**config.mk**
```make
export PLATFORM = ihp-sg13g2
export DESIGN_NAME = alu_operand_entry_flat
export DESIGN_NICKNAME = d
export VERILOG_FILES = /design/src/rtl/alu_operand_entry_if.sv /design/src/rtl/alu_operand_entry.sv /design/src/flat_wrapper.sv
export SDC_FILE = /design/constraint.sdc
export NUM_CORES = 1
export LEC_CHECK = 0
export ABC_AREA = 1
export BUFFER_PORTS_ARGS = -buffer_cell sg13g2_buf_2
export CAP_MARGIN = 10
export CORE_ASPECT_RATIO = 0.75
export CORE_UTILIZATION = 55
export CTS_CLUSTER_SIZE = 6
export DETAILED_ROUTE_END_ITERATION = 10
export PLACE_DENSITY = 0.82
export REMOVE_ABC_BUFFERS = 1
export SLEW_MARGIN = 20
export SYNTH_ARGS = -nofsm -noshare
export SYNTH_HDL_FRONTEND = slang
export SYNTH_SLANG_ARGS = --single-unit
```
**constraint.sdc**
```tcl
create_clock -name CLK -period 2.6 [get_ports CLK]
set_input_delay 0.13 -clock CLK [delete_from_list [all_inputs] [get_ports CLK]]
set_output_delay 0.13 -clock CLK [all_outputs]
set_load 0.05 [all_outputs]
```
**src/rtl/alu_operand_entry_if.sv**
```systemverilog
// alu_operand_entry_if: latched operand set presented by the entry front end to the ALU.
interface alu_operand_entry_if;
    logic [31:0] porta;
    logic [31:0] portb;
    logic [3:0]  aluop;
    logic        op_valid;
    logic        op_strobe;
    logic [1:0]  stage;

    modport master (output porta, portb, aluop, op_valid, op_strobe, stage);
    modport slave  (input  porta, portb, aluop, op_valid, op_strobe, stage);
endinterface

```
**src/rtl/alu_operand_entry.sv**
```systemverilog
// alu_operand_entry: debounced enter/cancel keys step A -> B -> opcode -> SHOW from the switches.
// ALU_ENTRY_SIGN_EXT_EN selects sign extension of SW[16] into the upper operand half.
module alu_operand_entry #(
    parameter int DEBOUNCE_CYCLES = 500000
) (
    input  logic                 CLK,
    input  logic                 nRST,
    input  logic [3:0]           KEY,
    input  logic [16:0]          SW,
    alu_operand_entry_if.master  bus
);
    localparam int CW = DEBOUNCE_CYCLES > 1 ? $clog2(DEBOUNCE_CYCLES) : 1;
    localparam logic [CW-1:0] CNT_MAX = CW'(DEBOUNCE_CYCLES - 1);

    typedef enum logic [1:0] {LOAD_A, LOAD_B, LOAD_OP, SHOW} state_t;

    state_t        state, state_nx;
    logic [3:0]    key_s1, key_s2, key_db, key_db_d, press;
    logic [16:0]   sw_s1, sw_s2;
    logic [CW-1:0] cnt [4];
    logic [31:0]   porta, portb, ext;
    logic [3:0]    aluop;
    logic          op_strobe, enter, cancel, unused;

    always_ff @(posedge CLK or negedge nRST) begin
        if (!nRST) begin
            key_s1 <= 4'hF;
            key_s2 <= 4'hF;
            sw_s1  <= '0;
            sw_s2  <= '0;
        end else begin
            key_s1 <= KEY;
            key_s2 <= key_s1;
            sw_s1  <= SW;
            sw_s2  <= sw_s1;
        end
    end

    // press is registered off the delayed level so it lands one cycle after the debounced fall
    always_ff @(posedge CLK or negedge nRST) begin
        if (!nRST) begin
            for (int k = 0; k < 4; k++) cnt[k] <= '0;
            key_db   <= 4'hF;
            key_db_d <= 4'hF;
            press    <= '0;
        end else begin
            for (int k = 0; k < 4; k++) begin
                if (key_s2[k] == key_db[k]) cnt[k] <= '0;
                else if (cnt[k] == CNT_MAX) begin
                    cnt[k]    <= '0;
                    key_db[k] <= key_s2[k];
                end else cnt[k] <= cnt[k] + 1'b1;
            end
            key_db_d <= key_db;
            press    <= key_db_d & ~key_db;
        end
    end

    assign enter  = press[0];
    assign cancel = press[1];

`ifdef ALU_ENTRY_SIGN_EXT_EN
    assign ext    = {{16{sw_s2[16]}}, sw_s2[15:0]};
    assign unused = ^press[3:2];
`else
    assign ext    = {16'h0000, sw_s2[15:0]};
    assign unused = ^{press[3:2], sw_s2[16]};
`endif

    always_ff @(posedge CLK or negedge nRST) begin
        if (!nRST) state <= LOAD_A;
        else       state <= state_nx;
    end

    // enter advances with natural wrap from SHOW back to LOAD_A; cancel overrides
    always_comb begin
        state_nx = cancel ? LOAD_A : enter ? state_t'(state + 2'd1) : state;
    end

    always_comb begin
        bus.op_valid = state == SHOW;
        bus.stage    = state;
    end

    always_ff @(posedge CLK or negedge nRST) begin
        if (!nRST) begin
            porta     <= '0;
            portb     <= '0;
            aluop     <= '0;
            op_strobe <= 1'b0;
        end else begin
            op_strobe <= enter && !cancel && state == LOAD_OP;
            porta     <= cancel ? '0 : enter && state == LOAD_A  ? ext         : porta;
            portb     <= cancel ? '0 : enter && state == LOAD_B  ? ext         : portb;
            aluop     <= cancel ? '0 : enter && state == LOAD_OP ? sw_s2[3:0]  : aluop;
        end
    end

    assign bus.porta     = porta;
    assign bus.portb     = portb;
    assign bus.aluop     = aluop;
    assign bus.op_strobe = op_strobe;
endmodule

```
**src/flat_wrapper.sv**
```systemverilog
// flat-port wrapper written by rule: the top's interface ports become plain ports
module alu_operand_entry_flat 
#(
    parameter int DEBOUNCE_CYCLES = 500000
)
  (CLK, nRST, KEY, SW, bus_porta, bus_portb, bus_aluop, bus_op_valid, bus_op_strobe, bus_stage);
  alu_operand_entry_if bus_i ();
  input  logic CLK;
  input  logic nRST;
  input  logic [3:0] KEY;
  input  logic [16:0] SW;
  output wire logic [$bits(bus_i.porta)-1:0] bus_porta;
  output wire logic [$bits(bus_i.portb)-1:0] bus_portb;
  output wire logic [$bits(bus_i.aluop)-1:0] bus_aluop;
  output wire logic [$bits(bus_i.op_valid)-1:0] bus_op_valid;
  output wire logic [$bits(bus_i.op_strobe)-1:0] bus_op_strobe;
  output wire logic [$bits(bus_i.stage)-1:0] bus_stage;
  assign bus_porta = bus_i.porta;
  assign bus_portb = bus_i.portb;
  assign bus_aluop = bus_i.aluop;
  assign bus_op_valid = bus_i.op_valid;
  assign bus_op_strobe = bus_i.op_strobe;
  assign bus_stage = bus_i.stage;
  alu_operand_entry #(.DEBOUNCE_CYCLES(DEBOUNCE_CYCLES)) u_core (.CLK(CLK), .nRST(nRST), .KEY(KEY), .SW(SW), .bus(bus_i));
endmodule
```
==> results of run 1 <==
-- metal layers --
| metal | vias to the layer above | GRT usage | part of all wire |
|---|---|---|---|
| Metal1 | 1772 | - | - |
| Metal2 | 1606 | 0.225 | 0.57 |
| Metal3 | 75 | 0.122 | 0.40 |
| Metal4 | 2 | 0.00787 | 0.038 |
| Metal5 | - | 0 | 0.0012 |
-- cell families after synthesis --
| kind of cell | after synthesis | share of synthesized area |
|---|---|---|
| AOI/OAI and AO/OA | 32 | 0.0345 |
| muxes | 14 | 0.0296 |
| other | 1 | 0.000846 |
| and+or+nand+nor | 165 | 0.172 |
| xor gates and xnor gates | 3 | 0.00508 |
| DFF | 119 | 0.680 |
| buffers and inverters | 108 | 0.0779 |
-- final cells by class --
type	instances	area, um2
flip-flops and latches	119	5830
fillers	554	4080
multi-input cells	214	2070
clock buffers	49	1500
repair buffers	108	1060
inverters	66	363
tie cells	32	232
clock inverters	9	49.0
-- cell usage after synthesis (all sizes together) --
cell type	n	area (um2)
nor2	44	319
nand3b	1	12.7
xor2	2	29.0
inv	66	363
nor2b	8	76.2
tielo	1	7.26
dfrbpq	119	5830
buf	42	305
nand4	10	109
nor4	4	43.5
nand3	30	272
nand2	27	210
nor3	37	386
and2	1	9.07
a21oi	7	68.9
mux2	14	254
o21ai	25	227
nand2b	3	38.1
xnor2	1	14.5
-- sequential cells by signal, indices dropped and copies added, names as in the netlist --
| signal | count |
|---|---|
| u_core.key_db | 2 |
| u_core.bus.aluop | 4 |
| u_core.bus.portb | 16 |
| u_core.key_db_d | 2 |
| u_core.key_s1 | 2 |
| u_core.key_s2 | 2 |
| u_core.cnt | 38 |
| u_core.press | 2 |
| u_core.bus.porta | 16 |
| u_core.sw_s1 | 16 |
| u_core.bus.op_strobe | 1 |
| u_core.sw_s2 | 16 |
| u_core.bus.stage | 2 |
-- final timing paths --
check / cells after the start / end
setup / recovery: 8 / u_core.cnt[55]
hold / removal: 0 / u_core.sw_s2[1]
setup reg to reg: 8 / u_core.cnt[55]
hold reg to reg: 0 / u_core.sw_s2[1]
max in group asynchronous: 5 / u_core.sw_s1[6]
min in group asynchronous: 2 / u_core.sw_s1[4]
-- what timing repair did --
item	4_1_cts	5_1_grt
setup endpoints to repair	0	0
hold buffers	19	0
endpoints found under the hold margin	19	0
-- cell usage in the layout (no fill, tap or decap), types with 10 or more instances in the layout --
master         instances
nand2_1               23
nand4_1               10
nor3_1                30
buf_1                 30
nor2_1                44
dlygate4sd3_1         19
nand3_1               30
buf_2                 59
inv_1                 73
dfrbpq_1             119
o21ai_1               25
mux2_1                14
buf_8                 33
tielo                 32
buf_16                16
-- per-stage QoR --
step	utilization	instances	cell area (um2)	hold slack [ns]	power, mW
6_report	0.731	597	11100	0.185	5.17
5_1_grt	0.731	597	11100	0.190	5.29
4_1_cts	0.731	597	11100	0.187	5.17
3_5_place_dp	0.609	520	9250	0.184	2.62
3_3_place_gp	0.609	520	9250	0.184	2.62
2_1_floorplan	-	431	8500	0.162	2.58
-- where the power goes --
| part | switching (mW) | internal [mW] |
|---|---|---|
| sequential | 0.00906 | 2.50 |
| clock | 0.713 | 1.83 |
| combinational | 0.0887 | 0.0319 |
==> flow_summary_export.csv, run 1 <==
group,metric,value,unit
synthesis,yosysWarnings,1,
placement,place_worst_setup_slack,0.894,ns
setup_path,critPathMaxFanout,5,
setup_path,cp_top_family,"simple AND/OR/NAND/NOR gates",
synthesis,seq_area_frac_synth,0.680,
die,fp.dieH,143,um
sta,finalCritPeriodShare,0.671,
detailed_routing,wl_per_cell,26.4,um
job,drv_cap,0,
synthesis,synthDistinctLibCells,25,
placement,place.gp.congestion,0.542,
clocking,cts_buffers,49,
synthesis,synth_cells,442,
sta,tightest_slew,0.443,ns
global_routing,grt_overflow,0,
global_routing,antenna_found_initial,0,
detailed_routing,detail-route-antenna-nets,0,
layout,area_growth,29.6,%
sta,fmax,0.573,GHz
clocking,htreeDepth,5,
die,nWellTaps,0,
detailed_routing,route.vias.total,3455,
detailed_routing,wl_metal4,598,um
status,outcome,"complete, but fails checks",
die,die-area,0.0256,mm2
setup_path,endpoint_kind,"flip-flop",
die,start_util,0.565,
setup_path,cp-start-kind,"flip-flop",
sta,fin_worst_skew,0.00858,ns
detailed_routing,drt_iter0_markers,211,
global_routing,grt_max_degree,17,
global_routing,grt_pass1_vias,3602,
setup_path,cp.arrival,1.97,ns
detailed_routing,metal3WireLength,6230,um
synthesis,syn_area,0.00857,mm2
setup_path,crit_buf_inv,0,
setup_path,crit_slowest_cell,"nand4_1",
layout,layout.nets,613,
clocking,cts_root_buffer,"buf_8",
sta,tns,0,ns
setup_path,r2r_start,"u_core.cnt[38]",
detailed_routing,wl_metal2,8910,um
setup_path,ff2ff_setup_slack,0.85,ns
detailed_routing,first_pass_iters,4,
sta,fin_crit,1.75,ns
die,ios,95,
clocking,cts_setup_buffers,0,
setup_path,crit_start,"u_core.cnt[38]",
layout,insertedDiodeCount,0,
clocking,clock_latency,0.36,ns
sta,setup_viol,0,
clocking,cts.clk_slew.worst_paths,0.02,ns
global_routing,grt_usage,0.0854,
sta,maxSlewHeadroom,0.823,
setup_path,crit_chain,"nand2_2 -> nor3_2 -> nand4_1 -> nor3_2 -> nand4_1 -> nor3_2 -> nand4_1 -> a21oi_1",
setup_path,crit_type,"reg -> reg",
pwr,p_leak,363,nW
setup_path,slowest_delay,0.30,ns
clocking,clock-sinks,119,
sta,finalHoldViolCount,0,
placement,port_buffers,59,
placement,dpl.hpwl,10100,um
global_routing,grt_pass1_wl,24700,um
sta,setup_ws,0.855,ns
detailed_routing,viasPerCell,5.79,
status,violations,"fanout limit",
setup_path,cp.required,2.82,ns
detailed_routing,routed_wl,15800,um
die,core.rowCount,28,
die,core_area,0.0152,mm2
clocking,cts_tree,"built",
sta,rsz0062_at_grt,"false",
sta,drv_fanout,1,
sta,report.final.slew_viol_count,0,
clocking,clockBufferDepth,3,
synthesis,yosys_register_bits,119,
clocking,ctsResizeCount,0,
die,dieWidth,179,um
detailed_routing,drc_errors,0,
min_path,hold_path.class,"reg -> reg",
layout,drive_gt1_frac,0.209,
min_path,min_from,"u_core.sw_s1[1]",
synthesis,syn_area_per_cell,19.4,um2
pwr,vdd_drop_max,3.64,mV
pwr,power_density,465,mW/mm2
(Power assumes the default switching activity.)
==> inputs of run 2 (changes only) <==
==> constraint.sdc (replaced) <==
create_clock -name CLK -period 1.7 [get_ports CLK]
set_input_delay 0.085 -clock CLK [delete_from_list [all_inputs] [get_ports CLK]]
set_output_delay 0.085 -clock CLK [all_outputs]
set_load 0.05 [all_outputs]
==> flow_summary_export.csv, run 2 (synthesis results as in run 1) <==
group,metric,value,unit
setup_path,crit_type,"reg -> reg",
setup_path,critPathMaxFanout,5,
sta,setup_ws,0.0683,ns
setup_path,crit_slowest_cell,"dfrbpq_1",
pwr,p_switching,1.25,mW
setup_path,cp_common_cell,"nor3_2",
setup_path,endpoint_kind,"flip-flop",
clocking,cts_root_buffer,"buf_8",
setup_path,cp.arrival,1.85,ns
pwr,power_frac_seq,0.484,
pwr,p_leak,353,nW
layout,area_growth,30.6,%
layout,layout.nets,625,
setup_path,cp_top_family,"simple AND/OR/NAND/NOR gates",
setup_path,crit_buf_inv,3,
pwr,clockPowerShare,0.493,
layout,final_common_cell,"dfrbpq_1",
placement,dpl.hpwl,10100,um
setup_path,crit_chain,"nand2_2 -> nor3_2 -> nand4_1 -> buf_2 -> nor3_2 -> nand4_1 -> buf_1 -> nor3_2 -> nand2_2 -> inv_2 -> nand2b_2 -> a21oi_2",
layout,drive_gt1_frac,0.217,
die,dieWidth,179,um
clocking,cts.clk_slew.worst_paths,0.03,ns
sta,fin_worst_skew,0.00644,ns
detailed_routing,detail-route-antenna-nets,0,
pwr,p_sw_frac,0.158,
pwr,combPwrFrac,0.023,
status,violations,"fanout limit",
die,core.rowCount,28,
sta,tightest_slew,0.237,ns
layout,top_register,"u_core.cnt",
clocking,htreeDepth,5,
pwr,p_total,7.92,mW
global_routing,grt_usage,0.0870,
clocking,clockBufferDepth,3,
sta,finalHoldViolCount,0,
die,fp.dieH,143,um
clocking,cts_buffers,49,
placement,port_buffers,59,
job,drv_cap,0,
detailed_routing,viasPerCell,6.03,
detailed_routing,drc_errors,0,
detailed_routing,route.vias.total,3671,
die,core_area,0.0152,mm2
die,ios,95,
global_routing,antenna_found_initial,0,
clocking,clock_latency,0.36,ns
placement,post_dp_cell_area,0.00932,mm2
layout,largest_register_ffs,38,
sta,fmax,0.613,GHz
die,nWellTaps,0,
layout,insertedDiodeCount,0,
setup_path,cp.required,1.92,ns
global_routing,grt_max_degree,17,
placement,place_worst_setup_slack,0.154,ns
detailed_routing,routed_wl,16400,um
sta,tns,0,ns
setup_path,slowest_delay,0.22,ns
clocking,clock-sinks,119,
sta,setup_viol,0,
detailed_routing,wl_per_cell,27.0,um
min_path,hold_path.class,"in -> async",
sta,maxSlewHeadroom,0.905,
clocking,ctsResizeCount,0,
pwr,internal_power,6.66,mW
sta,drv_fanout,1,
detailed_routing,wl_metal4,632,um
clocking,cts_tree,"built",
setup_path,cp-start-kind,"flip-flop",
sta,report.final.slew_viol_count,0,
placement,place.gp.congestion,0.536,
detailed_routing,metal3WireLength,6570,um
pwr,power_density,707,mW/mm2
layout,design_area,0.0112,mm2
die,die-area,0.0256,mm2
layout,final_cell_mix,"119 x dfrbpq_1, 73 x inv_1, 66 x buf_2, 44 x nor2_1, 36 x buf_1",
global_routing,grt_pass1_wl,25100,um
sta,finalCritPeriodShare,0.960,
detailed_routing,drt_iter0_markers,315,
global_routing,grt_overflow,0,
global_routing,grt_pass1_vias,3670,
detailed_routing,wl_metal2,9230,um
pwr,vdd_drop_max,5.17,mV
status,outcome,"complete, but fails checks",
detailed_routing,first_pass_iters,4,
sta,fin_crit,1.63,ns
die,start_util,0.565,
-- run 2: cell count changes in the layout (fill, tap and decap cells not counted), sizes merged --
cell,previous run,this run
buf,138,151
dlygate4sd3,19,18
-- run 2: path summary, 6_finish.rpt --
kind	startpoint	endpoint	slack, ns	depth (start not counted)
min reg2reg	u_core.key_s1[0]	u_core.key_s2[0]	0.19	0
min in group CLK	u_core.key_s1[0]	u_core.key_s2[0]	0.19	0
max	u_core.cnt[38]	u_core.cnt[53]	0.07	12
min	nRST	u_core.key_db_d[1]	0.09	2
max in group asynchronous	nRST	u_core.sw_s1[2]	1.18	4
max reg2reg	u_core.cnt[38]	u_core.cnt[53]	0.07	12
-- run 2: power by group through the flow --
| stage | clock network [mW] | registers (mW) | logic [mW] |
|---|---|---|---|
| after global routing | 4.07 | 3.83 | 0.199 |
| after CTS | 3.91 | 3.83 | 0.180 |
| final | 3.90 | 3.83 | 0.185 |
| after global placement | 0 | 3.85 | 0.149 |
| after floorplan | 0 | 3.85 | 0.0862 |
| after detailed placement | 0 | 3.86 | 0.152 |
-- run 2: area by class of cell --
cell class	count	area (um2)
clock buffer	49	1500
clock inverter	9	49.0
fill	555	3990
inverter	66	363
multi-input combinational	214	2070
sequential	119	5830
tie	32	232
timing repair buffer	120	1150
-- run 2: what timing repair did --
item                                   4_1_cts  5_1_grt
hold buffers                                18        0
setup endpoints to repair                    0        6
setup buffers                                0        5
endpoints found under the hold margin       18        0
-- run 2: stage by stage --
step                utilization  hold WS [ns]  std cells
finish                    0.737        0.0948        609
global route              0.737         0.110        609
CTS                       0.735        0.0913        604
global placement          0.613         0.176        528
detailed placement        0.613         0.176        528
floorplan                     -         0.117        431
-- run 2: metal layers --
metal   vias up  part of all wire  GRT usage
Metal1     1801                 -          -
Metal2     1740              0.56      0.235
Metal3      124              0.40      0.122
Metal4        6             0.038    0.00465
Metal5        -           0.00085          0
-- run 2: worst reg2reg max path, stage by stage, from the launching register on --
cell and delay (ns):
dfrbpq_1 0.22, nand2_2 0.10, nor3_2 0.11, nand4_1 0.14, buf_2 0.13, nor3_2 0.09, nand4_1 0.11, buf_1 0.14
nor3_2 0.18, nand2_2 0.10, inv_2 0.05, nand2b_2 0.06, a21oi_2 0.07
==> inputs of run 3 (changes only) <==
--- a/config.mk
+++ b/config.mk
@@ -5,7 +5,7 @@
 export SDC_FILE = /design/constraint.sdc
 export NUM_CORES = 1
 export LEC_CHECK = 0
-export ABC_AREA = 1
+export ABC_AREA = 0
 export BUFFER_PORTS_ARGS = -buffer_cell sg13g2_buf_2
 export CAP_MARGIN = 10
 export CORE_ASPECT_RATIO = 0.75
==> flow_summary_export.csv, run 3 <==
group,metric,value,unit
synthesis,syn_area_per_cell,19.7,um2
pwr,clockPowerShare,0.493,
sta,tightest_slew,0.398,ns
layout,insertedDiodeCount,0,
setup_path,cp.required,1.92,ns
global_routing,grt_pass1_wl,27300,um
sta,fin_worst_skew,0.00847,ns
synthesis,synth_comb_area_leader,"simple AND/OR/NAND/NOR gates",
setup_path,critPathMaxFanout,8,
die,core.rowCount,28,
synthesis,synth_cells,451,
layout,area_growth,28.3,%
synthesis,synth.most_common_cell,"dfrbpq_1",
layout,top_register,"u_core.cnt",
die,start_util,0.573,
detailed_routing,detail-route-antenna-nets,0,
pwr,vdd_drop_max,17.7,mV
global_routing,grt_overflow,0,
detailed_routing,first_pass_iters,4,
clocking,htreeDepth,5,
clocking,clock-sinks,119,
sta,rsz0062_at_grt,"false",
die,fp.dieH,145,um
synthesis,synthXorXnorAreaFrac,0.0490,
sta,finalCritPeriodShare,0.795,
global_routing,antenna_found_initial,0,
die,core_area,0.0155,mm2
layout,fillers,555,
die,ios,95,
pwr,p_switching,1.26,mW
status,outcome,"complete, but fails checks",
pwr,power_density,696,mW/mm2
detailed_routing,wl_per_cell,28.4,um
die,dieWidth,182,um
synthesis,synth_compound_area_frac,0.0515,
sta,worst_hold_slack,0.120,ns
pwr,p_leak,364,nW
clocking,cts_root_buffer,"buf_8",
setup_path,crit_type,"reg -> reg",
synthesis,synthMuxAreaShare,0.0143,
placement,port_buffers,59,
sta,drv_fanout,1,
synthesis,synthDistinctLibCells,28,
job,drv_cap,0,
layout,layout.nets,623,
sta,report.final.slew_viol_count,0,
placement,dpl.hpwl,10700,um
clocking,cts_tree,"built",
synthesis,yosysWarnings,1,
layout,final_cell_mix,"119 x dfrbpq_1, 76 x nand2_1, 63 x buf_2, 41 x a21oi_1, 38 x nor2_1",
setup_path,reg2reg_depth,4,
synthesis,yosysTopAreaCellShare,0.656,
placement,place.gp.congestion,0.535,
status,violations,"fanout limit",
layout,drive_gt1_frac,0.188,
synthesis,synth_area_leaders,"dfrbpq_1 66%, nand2_1 6.2%, a21oi_1 4.2%, buf_1 3.8%, nor2_1 3.1%",
synthesis,synth_top_flop_cell,"dfrbpq_1",
sta,fmax,0.740,GHz
layout,largest_register_ffs,38,
detailed_routing,route.vias.total,3711,
global_routing,grt_max_degree,17,
clocking,ctsResizeCount,0,
detailed_routing,routed_wl,17200,um
sta,setup_viol,0,
global_routing,grt_usage,0.0906,
sta,fin_crit,1.35,ns
clocking,cts.clk_slew.worst_paths,0.02,ns
synthesis,syn_area,0.00888,mm2
min_path,hold_path.class,"in -> async",
detailed_routing,viasPerCell,6.11,
clocking,clockBufferDepth,3,
sta,finalHoldViolCount,0,
synthesis,yosys.area_share.simple,0.176,
sta,tns,0,ns
synthesis,yosys_register_bits,119,
pwr,power_frac_seq,0.484,
die,nWellTaps,0,
setup_path,endpoint_kind,"flip-flop",
die,die-area,0.0264,mm2
pwr,combPwrFrac,0.023,
detailed_routing,drt_iter0_markers,351,
synthesis,synth_top_area_cell,"dfrbpq_1",
clocking,clock_latency,0.36,ns
synthesis,synthTopCellsByCount,"119 x dfrbpq_1, 76 x nand2_1, 47 x buf_1",
layout,final_common_cell,"dfrbpq_1",
synthesis,seq_area_frac_synth,0.656,
setup_path,cp.arrival,1.57,ns
global_routing,grt_pass1_vias,3769,
clocking,cts_buffers,49,
setup_path,cp-start-kind,"flip-flop",
pwr,internal_power,6.67,mW
sta,maxSlewHeadroom,0.841,
clocking,cts_setup_buffers,0,
pwr,p_sw_frac,0.159,
detailed_routing,drc_errors,0,
-- run 3: what timing repair did --
action                     4_1_cts  5_1_grt
hold buffers                    18        0
hold endpoints to repair        18        0
setup endpoints to repair        0        0
-- run 3: power by group through the flow --
stage | clock, mW | combinational [mW] | sequential, mW
4_1_cts | 3.91 | 0.175 | 3.84
2_1_floorplan | 0 | 0.0836 | 3.86
3_3_place_gp | 0 | 0.145 | 3.86
5_1_grt | 4.09 | 0.194 | 3.84
3_5_place_dp | 0 | 0.149 | 3.86
6_report | 3.91 | 0.181 | 3.84
-- run 3: stage by stage --
step	util	total power, mW	area, um2	instances	setup WS [ns]
floorplan	-	3.95	8710	432	0.514
CTS	0.735	7.92	11400	607	0.397
global route	0.735	8.12	11400	607	0.256
global placement	0.616	4.01	9550	531	0.461
finish	0.735	7.93	11400	607	0.349
detailed placement	0.616	4.01	9550	531	0.444
-- run 3: layout make-up --
class | instances | area, um2 | share of cell area
clock buffer | 49 | 1500 | 0.132
clock inverter | 9 | 49.0 | 0.00430
inverter | 12 | 65.3 | 0.00573
multi-input combinational | 269 | 2590 | 0.227
sequential | 119 | 5830 | 0.512
tie | 32 | 232 | 0.0204
timing repair buffer | 117 | 1130 | 0.0989
-- run 3: worst paths after layout --
kind,startpoint,to,slack (ns)
setup / recovery,u_core.cnt[38],u_core.cnt[54],0.35
hold / removal,nRST,u_core.sw_s1[11],0.12
setup reg to reg,u_core.cnt[38],u_core.cnt[54],0.35
hold reg to reg,u_core.sw_s1[1],u_core.sw_s2[1],0.19
max in group asynchronous,nRST,u_core.sw_s1[5],1.12
min in group CLK,SW[11],u_core.sw_s1[11],0.19
-- run 3: per-layer routing --
layer   GRT usage  wire [um]  up-vias  share of wire
Metal1          -          -     1835              -
Metal2      0.249       9620     1745           0.56
Metal3      0.125       6730      131           0.39
Metal4    0.00357        878        0          0.051
Metal5          0          0        -              0
-- run 3: critical path, stage by stage, from the launching register on --
cell      delay, ns
dfrbpq_1       0.25
and4_1         0.29
nand4_1        0.17
o21ai_1        0.37
a21oi_1        0.13
-- run 3: cells by family (layout without fill, tap and decap cells) --
logic type                after synthesis  count (layout)
and+or+nand+nor                       182             182
AOI/OAI and AO/OA                      50              50
muxes                                   7               7
xor gates and xnor gates               30              30
buffers and inverters                  62             187
other                                   1              32
DFF                                   119             119
